**src/rtl/param_sum_pkg.sv**
```systemverilog
// Shared types and defaults for the parameterised sum accumulator.
package param_sum_pkg;

    typedef enum logic [1:0] {IDLE, ACC, DONE} acc_state_e;

    localparam int DEFAULT_WIDTH = 32;

endpackage

```
**src/rtl/param_sum_step.sv**
```systemverilog
// One accumulation step: {carry, next} = cur + in + BIAS, evaluated at WIDTH+1 bits.
// BIAS is zero-extended or truncated to WIDTH before the add.
module param_sum_step #(
    parameter int          WIDTH = 32,
    parameter int unsigned BIAS  = 0
) (
    input  logic [WIDTH-1:0] cur,
    input  logic [WIDTH-1:0] in,
    output logic [WIDTH-1:0] next,
    output logic             carry
);

    localparam logic [WIDTH-1:0] BIAS_W = WIDTH'(BIAS);

    logic [WIDTH:0] total;

    // Only the low WIDTH+1 bits are kept; bit WIDTH is the carry-out.
    always_comb begin
        total = {1'b0, cur} + {1'b0, in} + {1'b0, BIAS_W};
    end

    assign {carry, next} = total;

endmodule

```
**src/rtl/param_sum_accumulator.sv**
```systemverilog
// Accumulates operand (+ a constant bias) over N_ACC cycles after a start
// pulse, then holds the result on a valid/ready output until accepted.
module param_sum_accumulator
    import param_sum_pkg::*;
#(
    parameter int WIDTH  = DEFAULT_WIDTH,
    parameter int N_ACC  = 4,
    parameter int BIAS_A = 0,
    parameter int BIAS_B = 0
) (
    input  logic             clk,
    input  logic             rst,
    input  logic             start,
    input  logic [WIDTH-1:0] operand,
    input  logic             out_ready,
    output logic             out_valid,
    output logic [WIDTH-1:0] sum,
    output logic             overflow,
    output logic             busy
);

    localparam int            CW   = $clog2(N_ACC + 1);
    localparam logic [CW-1:0] LAST = CW'(N_ACC - 1);

    acc_state_e       state, state_nx;
    logic [CW-1:0]    count;
    logic [WIDTH-1:0] sum_nx;
    logic             carry;

    // Bias is folded at instantiation so each parameter set gets its own step.
    param_sum_step #(
        .WIDTH (WIDTH),
        .BIAS  (BIAS_A + BIAS_B)
    ) u_step (
        .cur   (sum),
        .in    (operand),
        .next  (sum_nx),
        .carry (carry)
    );

    // State register; reset abandons any run in flight.
    always_ff @(posedge clk or posedge rst) begin
        if (rst) state <= IDLE;
        else     state <= state_nx;
    end

    // Next state: start only honoured in IDLE; leave ACC on the final add.
    always_comb begin
        state_nx = state;
        case (state)
            IDLE:    if (start) state_nx = ACC;
            ACC:     if (count == LAST) state_nx = DONE;
            DONE:    if (out_ready) state_nx = IDLE;
            default: state_nx = IDLE;
        endcase
    end

    // Datapath: clear on accepted start, add every ACC cycle, hold otherwise.
    always_ff @(posedge clk or posedge rst) begin
        if (rst) begin
            sum      <= '0;
            count    <= '0;
            overflow <= 1'b0;
        end else begin
            case (state)
                IDLE: if (start) begin
                    sum      <= '0;
                    count    <= '0;
                    overflow <= 1'b0;
                end
                ACC: begin
                    sum      <= sum_nx;
                    overflow <= overflow | carry;
                    count    <= count + CW'(1);
                end
                default: ;
            endcase
        end
    end

    // Handshake outputs decode straight from state.
    always_comb begin
        out_valid = (state == DONE);
        busy      = (state != IDLE);
    end

endmodule

```
**config.mk**
```make
export PLATFORM = asap7
export DESIGN_NAME = param_sum_accumulator
export DESIGN_NICKNAME = d
export VERILOG_FILES = /design/src/rtl/param_sum_pkg.sv /design/src/rtl/param_sum_step.sv /design/src/rtl/param_sum_accumulator.sv
export SDC_FILE = /design/constraint.sdc
export NUM_CORES = 1
export LEC_CHECK = 0
export CAP_MARGIN = 20
export CORE_ASPECT_RATIO = 0.7
export CORE_MARGIN = 1
export CORE_UTILIZATION = 60
export CORNER = WC
export CTS_BUF_LIST = BUFx8_ASAP7_75t_R
export DETAILED_ROUTE_END_ITERATION = 8
export DONT_BUFFER_PORTS = 1
export GPL_TIMING_DRIVEN = 1
export HOLD_SLACK_MARGIN = 2.0
export PLACE_DENSITY = 0.89
export SETUP_SLACK_MARGIN = 40.0
export SYNTH_ARGS = -nofsm -noshare
export SYNTH_HDL_FRONTEND = slang
export SYNTH_HIERARCHICAL = 1
export SYNTH_MINIMUM_KEEP_SIZE = 0
export SYNTH_SLANG_ARGS = --single-unit
```
**constraint.sdc**
```tcl
# times in ps, capacitances in fF
create_clock -name clk -period 590 [get_ports clk]
set_clock_uncertainty 10 [all_clocks]
set_input_delay 88.5 -clock clk [delete_from_list [all_inputs] [get_ports clk]]
set_output_delay 88.5 -clock clk [all_outputs]
set_load 0.5 [all_outputs]
```
==> results of run 1 <==
-- through the flow --
step                std cells  hold slack, ps  total power (W)  setup WS [ps]   util
CTS                       543            17.8         0.000669           35.3  0.642
detailed placement        533            78.9         0.000617           33.5  0.628
global placement          533            77.3         0.000609           39.6  0.628
global route              557            17.3         0.000710           20.9  0.654
finish                    557            18.6         0.000687           39.4  0.654
floorplan                 508            74.9         0.000649           36.5      -
-- where the power goes --
group | internal (W) | switching [W]
combinational | 0.000275 | 0.000238
clock | 0.0000276 | 0.0000218
sequential | 0.000109 | 0.0000154
-- flip-flops by register name, indices dropped and copies added (netlist names) --
name      count
count         3
overflow      1
state         2
sum          32
-- cell usage in the layout (no fill, tap or decap), types with 7 or more instances in the layout --
cell type	instances
AND2x2	53
XOR2x2	41
INVx1	38
DFFASRHQNx1	38
TIEHIx1	38
AO21x1	36
AO32x1	34
MAJx2	29
BUFx2	25
XNOR2x2	14
OA21x2	13
INVx2	12
OR2x2	12
AND3x1	11
NAND2x1	8
AND4x1	8
OAI21x1	7
AOI21x1	7
AO221x1	7
OA211x2	7
-- critical path: stages, from the launching register on --
cell	delay (ps)
DFFASRHQNx1	87
INVx2	24
AND2x4	33
FAx1	28
INVx1	25
AO221x1	56
AO21x1	48
AO32x1	57
NOR3x1	32
OA211x2	51
XNOR2x1	31
AO32x1	37
-- final cells by class --
type,instances,area (sq um)
clock buffers,6,1.05
inverters,49,2.35
tie cells,38,1.66
flip-flops and latches,38,14.4
fillers,476,33.6
multi-input cells,337,40.2
clock inverters,2,0.102
repair buffers,27,2.00
well taps,60,1.75
-- synth_stat cells (all sizes together), types with 2 or more instances --
| cell | instances |
|---|---|
| OA211 | 7 |
| AO31 | 2 |
| OR3 | 4 |
| AO32 | 34 |
| XOR2 | 45 |
| AND4 | 12 |
| XNOR2 | 16 |
| AND3 | 13 |
| OR2 | 12 |
| AO221 | 8 |
| OAI21 | 7 |
| AOI211 | 4 |
| NOR3 | 2 |
| BUF | 46 |
| MAJ | 29 |
| NAND3 | 2 |
| OA21 | 13 |
| INV | 49 |
| NOR2 | 4 |
| AO21 | 38 |
| AO211 | 4 |
| AO22 | 4 |
| AND2 | 54 |
| NAND2 | 9 |
| AOI21 | 7 |
| DFFASRHQN | 38 |
-- kinds of logic (layout without fill, tap and decap cells) --
kind of cell,count (synthesis),count (layout),share of synthesized area
AOI/OAI and AO/OA,133,133,0.258
adders and majority gates,30,30,0.0659
buffers and inverters,95,84,0.104
other,1,38,0.000719
DFF,38,38,0.237
and+or+nand+nor,113,113,0.172
xor gates and xnor gates,61,61,0.162
-- worst min-delay path by stage --
stage	slack, ps	endpoint	cells past startpoint	startpoint
final	19	state[1]	2	out_ready
after global routing	17	state[1]	2	out_ready
after CTS	18	state[1]	2	out_ready
after detailed placement	79	count[2]	1	count[2]
after global placement	77	count[2]	1	count[2]
after floorplan	75	count[2]	1	count[2]
-- layer usage --
metal	track usage	routed length, um	share of wire	vias to the layer above
M4	0.0484	237	0.19	42
M2	0.247	437	0.34	2414
M1	-	-	-	1639
M5	0.0206	38	0.030	0
M3	0.188	556	0.44	443
M6	0	0	0	0
M7	0	0	0	-
-- repair_timing --
item	4_1_cts	5_1_grt
setup buffers	2	14
cloned	0	0
setup endpoints to repair	7	11
pin swaps	3	12
resized for setup	3	8
==> flow_summary.toml, run 1 <==
[outcome]
status = "complete, no violations"

[floorplanning]
num_rows = 30
coreArea_sq_um = 97.1
die_y_um = 10.4
start_util = 0.626
chipWidth_um = 14.0
ioPinCount = 71
dieArea_sq_um = 146

[detailed_routing]
drt-pass1-iter-count = 4
drc = 0
vias_per_cell = 8.15
wl_um = 1270
ant_nets = 0
wire_per_inst_um = 2.28
vias = 4538
first_iter_violations = 113

[setup_path]
critical_path_class = "register to register"
endpoint_kind = "register"
worstSetupStartpoint = "sum[0]"
r2r_end = "sum[30]"
startpoint_type = "register"
crit_arrival_ps = 580
r2r_setup_slack_ps = 39
endpoint = "sum[30]"
r2r-start = "sum[0]"
crit_required_ps = 619
worstPathMaxFanout = 5
worstRegToRegCells = 11

[clock_tree]
clk_pin_slew_ps = 24
cts_buffers = 5
cts-root-buf = "BUFx8"
cts.sinks = 38
insertion_delay_ps = 68
htreeDepth = 2
cts_buffer_depth = 2
cts_tree = "built"
hold_buffers = 0

[power_and_ir_drop]
powerDensity_mw_per_mm2 = 10800
cellLeakagePower_nw = 606
peakVddDrop_v = 0.00289

[logic_synthesis]
syn_avg_cell_area_sq_um = 0.129
yosysTopAreaCellShare = 0.237
synthTopCellsByArea = "DFFASRHQNx1 (24%), XOR2x2 (11%), AND2x2 (7.8%), AO32x1 (6.5%), MAJx2 (6.3%)"
yosysSeqAreaShare = 0.237
synth_warnings = 33
synth-seq-cells = 38
synthArstFlopShare = 1.00
syn_area_sq_um = 60.8
yosysUniqueCellTypes = 45
ys.flop_type = "DFFASRHQNx1"
yosysTopAreaCell = "DFFASRHQNx1"
synthCells = 471

[sta]
setup_viol_count_final = 0
final_max_slew_viol_count = 0
fin_crit_ps = 551
slew_headroom = 0.149
hold_violations = 0
fmax_mhz = 1820
tns_ps = 0
rsz0062_at_grt = "yes"
finalCritPeriodShare = 0.933
worstMarginPinSlew_ps = 272

[placement]
place_hpwl_um = 964
place_area_sq_um = 61.0
routabilityCongestion = 0.573
port_buffers = 0

[min_path]
hold_class = "input pin to register"

[global_routing]
first_global_vias = 3919
grt_max_degree = 39
grt_pass1_wl_um = 1950
grt_util_all_layers = 0.103
overflow = 0

[final_layout]
drive_above_1_share = 0.473
areaGrowthSynthToFinish_pct = 4.44
antenna_cells = 0
fin_nets = 533
design_area_sq_um = 63.5

[job]
max_cap_violations = 0
No activity file was read; power rests on OpenSTA's default activity.
==> run 2, diff against run 1 <==
--- a/constraint.sdc
+++ b/constraint.sdc
@@ -4,3 +4,3 @@
 set_input_delay 88.5 -clock clk [delete_from_list [all_inputs] [get_ports clk]]
 set_output_delay 88.5 -clock clk [all_outputs]
-set_load 0.5 [all_outputs]
+set_load 2 [all_outputs]
==> run 2 against run 1 <==
Against the previous run: first-iteration DRC count is 42% lower; die area stayed put; sequential power hardly changed; hold slack worse by 2.3 ps; via count is 2.4% higher; total power is 4.6% higher; flip-flop and latch count stayed put; maximum frequency is 1.6% lower; cell count is 2.9% higher; setup slack worse by 9.0 ps; cell area is 1.7% higher; utilization is 1.1 points higher; highest routed layer unchanged.
==> flow_summary.toml, run 2 (synthesis results as in run 1) <==
[floorplanning]
ioPinCount = 71
start_util = 0.626
coreArea_sq_um = 97.1
dieArea_sq_um = 146
num_rows = 30
die_y_um = 10.4
chipWidth_um = 14.0

[clock_tree]
hold_buffers = 0
cts_buffers = 5
cts_tree = "built"
cts-root-buf = "BUFx8"
clk_pin_slew_ps = 26
htreeDepth = 2
cts_buffer_depth = 2
cts.sinks = 38
insertion_delay_ps = 70

[final_layout]
instances_no_fill = 573
antenna_cells = 0
largest_reg_flops = 32
drive_above_1_share = 0.493
reg.largest.list = "sum x32, count x3, state x2"
final_common_cell = "AND2x2"
areaGrowthSynthToFinish_pct = 6.26
regArea_sq_um = 14.4
most-common-layout-cells = "AND2x2 (53), BUFx2 (41), XOR2x2 (41)"
regMostFlops = "sum"
fin_nets = 549
multi_input_area_sq_um = 40.1
num-fill-cells = 495

[sta]
tns_ps = 0
fin_ws_ps = 30.4
hold_violations = 0
rsz0062_at_grt = "yes"
fin_crit_ps = 560
setup_viol_count_final = 0
worstMarginPinSlew_ps = 267
fmax_mhz = 1790
slew_headroom = 0.165
holdWs_ps = 16.3
finalCritPeriodShare = 0.948
final_max_slew_viol_count = 0

[job]
max_cap_violations = 0

[power_and_ir_drop]
powerDensity_mw_per_mm2 = 11100
seq_power_share = 0.170
cellLeakagePower_nw = 621
clkPwrFrac = 0.068
power.switching_w = 0.000300
p_int_w = 0.000419
switching_share = 0.417
peakVddDrop_v = 0.00285
combPwrFrac = 0.762

[setup_path]
r2r_setup_slack_ps = 30
r2r-start = "sum[0]"
cp_slowest_stage_delay_ps = 89
crit_required_ps = 619
slowest_stage = "DFFASRHQNx1"
startpoint_type = "register"
critical_path_class = "register to register"
crit_buf_inv = 2
cpLargestDelayFamily = "compound AO/OA/AOI/OAI gates"
crit_chain = "INVx2 > AND2x4 > FAx1 > INVx1 > AO221x1 > AO21x1 > AO32x1 > NOR3x1 > OA211x2 > XNOR2x1 > AO32x1"
r2r_end = "sum[30]"
crit_arrival_ps = 589
worstRegToRegCells = 11
cpMostUsedCell = "AO32x1"
endpoint_kind = "register"
worstPathMaxFanout = 4

[global_routing]
overflow = 0
grt_max_degree = 41
grt_pass1_wl_um = 1980
grt_util_all_layers = 0.105
first_global_vias = 4028

[min_path]
holdPathEnd = "state[1]"
min_from = "out_ready"
holdPathStages = 2
hold_class = "input pin to register"

[detailed_routing]
vias = 4646
wl_um = 1300
wire_per_inst_um = 2.27
ant_nets = 0
first_iter_violations = 65
drc = 0
vias_per_cell = 8.11
drt-pass1-iter-count = 4

[placement]
numPlacedInstances = 544
place_hpwl_um = 966
routabilityCongestion = 0.557
dp_slack_ps = 24.5
port_buffers = 0

[outcome]
status = "complete, no violations"
==> run 2: worst max path at each step <==
stage	start	end	slack, ps	depth (start not counted)
after floorplan	sum[0]	sum[18]	29	12
after global placement	sum[0]	sum[30]	35	11
after detailed placement	sum[0]	sum[30]	24	11
after CTS	sum[0]	sum[30]	40	11
after global routing	sum[0]	sum[30]	18	11
final	sum[0]	sum[30]	30	11
==> run 2: routing by layer <==
metal,up-vias,wire length [um],GRT usage,part of all wire
M6,0,0,0,0
M3,412,587,0.194,0.45
M5,0,42,0.0203,0.032
M2,2516,446,0.253,0.34
M4,46,226,0.0481,0.17
M1,1672,-,-,-
M7,-,0,0,0
==> run 2: power groups by stage <==
stage / logic (W) / clock network [W] / registers [W]
3_3_place_gp: 0.000513 / 0 / 0.000122
6_report: 0.000548 / 0.0000489 / 0.000122
3_5_place_dp: 0.000520 / 0 / 0.000122
2_1_floorplan: 0.000544 / 0 / 0.000121
4_1_cts: 0.000529 / 0.0000490 / 0.000122
5_1_grt: 0.000567 / 0.0000507 / 0.000124
==> run 2: cell type report <==
| class | instances | share of cell area |
|---|---|---|
| timing repair buffer | 43 | 0.0490 |
| clock inverter | 3 | 0.00384 |
| sequential | 38 | 0.223 |
| tap | 60 | 0.0271 |
| inverter | 49 | 0.0370 |
| tie | 38 | 0.0257 |
| clock buffer | 5 | 0.0135 |
| multi-input combinational | 337 | 0.621 |
==> run 2: per-stage QoR <==
stage / power, W / cell area [sq um] / util
floorplan: 0.000665 / 62.6 / -
global placement: 0.000635 / 61.8 / 0.636
detailed placement: 0.000642 / 61.8 / 0.636
CTS: 0.000700 / 63.5 / 0.653
global route: 0.000742 / 64.6 / 0.665
finish: 0.000719 / 64.6 / 0.665
==> run 2: what timing repair did <==
item,in CTS,in global routing
gates resized for setup,7,5
pin swaps,4,13
setup buffers,6,15
endpoints found under the setup margin,7,10
==> run 3, diff against run 2 <==
BUFFER_PORTS_ARGS = -buffer_cell BUFx4_ASAP7_75t_R   (was unset)
DONT_BUFFER_PORTS = unset   (was 1)
PLACE_DENSITY = 0.95   (was 0.89)
==> run 3 against run 2 <==
Against the previous run: cell count is 10% higher; combinational power is 8.0% higher; non-clock buffer count is 60 higher; global-route usage is 0.44 points higher; critical path type unchanged; largest cell class unchanged.
==> flow_summary.toml, run 3 (synthesis results as in run 1) <==
[outcome]
status = "complete, no violations"

[sta]
fmax_mhz = 1840
fin_crit_ps = 544
worstMarginPinSlew_ps = 271
fin_ws_ps = 45.8
final_max_slew_viol_count = 0
setup_viol_count_final = 0
tns_ps = 0
rsz0062_at_grt = "yes"
slew_headroom = 0.152
finalCritPeriodShare = 0.922
hold_violations = 0

[clock_tree]
cts_tree = "built"
cts-root-buf = "BUFx8"
cts_buffers = 5
clk_pin_slew_ps = 26
insertion_delay_ps = 70
cts.sinks = 38
hold_buffers = 0
htreeDepth = 2
cts_buffer_depth = 2

[detailed_routing]
drt-pass1-iter-count = 4
vias = 4841
wire_per_inst_um = 2.11
first_iter_violations = 169
vias_per_cell = 7.65
wl_um = 1340
ant_nets = 0
drc = 0

[placement]
dp_slack_ps = 9.93
place_hpwl_um = 997
routabilityCongestion = 0.595
port_buffers = 70

[global_routing]
first_global_vias = 4430
overflow = 0
grt_pass1_wl_um = 2100
grt_max_degree = 39
grt_util_all_layers = 0.110

[floorplanning]
die_y_um = 10.4
dieArea_sq_um = 146
start_util = 0.626
num_rows = 30
chipWidth_um = 14.0
ioPinCount = 71
coreArea_sq_um = 97.1

[final_layout]
fin_nets = 609
largest_reg_flops = 32
regMostFlops = "sum"
areaGrowthSynthToFinish_pct = 17.0
num-fill-cells = 491
multi_input_area_sq_um = 40.1
reg.largest.list = "sum x32, count x3, state x2"
regArea_sq_um = 14.4
final_common_cell = "BUFx4"
antenna_cells = 0
most-common-layout-cells = "BUFx4 (70), AND2x2 (53), XOR2x2 (41)"
drive_above_1_share = 0.545

[min_path]
hold_class = "input pin to register"
holdPathStages = 3

[setup_path]
crit_required_ps = 622
critical_path_class = "register to register"
slowest_stage = "DFFASRHQNx1"
startpoint_type = "register"
endpoint_kind = "register"
crit_arrival_ps = 576
worstRegToRegCells = 10
crit_chain = "INVx2 > XOR2x2 > AND4x2 > AND4x2 > AOI221x1 > OA211x2 > OAI21x1 > AO21x2 > AO21x1 > AO21x1"
cp_slowest_stage_delay_ps = 87
worstPathMaxFanout = 6

[power_and_ir_drop]
peakVddDrop_v = 0.00295
cellLeakagePower_nw = 743
powerDensity_mw_per_mm2 = 10700

[job]
max_cap_violations = 0
-- run 3: path summary, 6_finish.rpt --
path                       startpoint  endpoint  slack [ps]
setup / recovery              sum[14]  overflow          46
hold / removal              out_ready  state[1]          48
setup reg to reg              sum[14]  overflow          46
hold reg to reg              count[2]  count[2]          79
max in group asynchronous         rst   sum[13]         424
min in group asynchronous         rst   sum[25]          88
-- run 3: critical path, delay by kind of cell, from the launching register on --
family / cells / cell delay [ps]
AOI/OAI and AO/OA: 6 / 217
and+or+nand+nor: 2 / 113
DFF: 1 / 87
xor gates and xnor gates: 1 / 64
buffers and inverters: 1 / 25
-- run 3: repair_timing --
item | in CTS | in global routing
pin swaps | 2 | 17
cloned | 0 | 0
gates resized for setup | 1 | 10
endpoints found under the setup margin | 6 | 11
setup buffers | 7 | 16
-- run 3: area by class of cell --
type	count	share of cell area
clock buffers	5	0.0123
clock inverters	3	0.00348
inverters	49	0.0332
multi-input cells	337	0.564
flip-flops and latches	38	0.202
well taps	60	0.0246
tie cells	38	0.0234
repair buffers	103	0.137
-- run 3: per-layer routing --
metal,vias up,global-route usage,wire length [um]
M7,-,0,0
M2,2592,0.266,478
M4,40,0.0383,202
M3,416,0.207,624
M5,0,0.0240,33
M6,0,0,0
M1,1793,-,-
-- run 3: metrics by stage --
stage | hold WS [ps] | total power (W) | utilization | cell area (sq um) | instances
final | 48.2 | 0.000764 | 0.733 | 71.2 | 633
after detailed placement | 80.2 | 0.000685 | 0.702 | 68.1 | 602
after floorplan | 74.9 | 0.000665 | - | 62.6 | 508
after CTS | 47.4 | 0.000743 | 0.719 | 69.8 | 617
after global placement | 77.7 | 0.000675 | 0.702 | 68.1 | 602
after global routing | 48.4 | 0.000789 | 0.733 | 71.2 | 633
-- run 3: power breakdown --
part           internal, W  switching, W  leakage, nW
logic             0.000323      0.000268          633
registers         0.000109     0.0000150         89.4
clock network    0.0000246     0.0000241         20.4
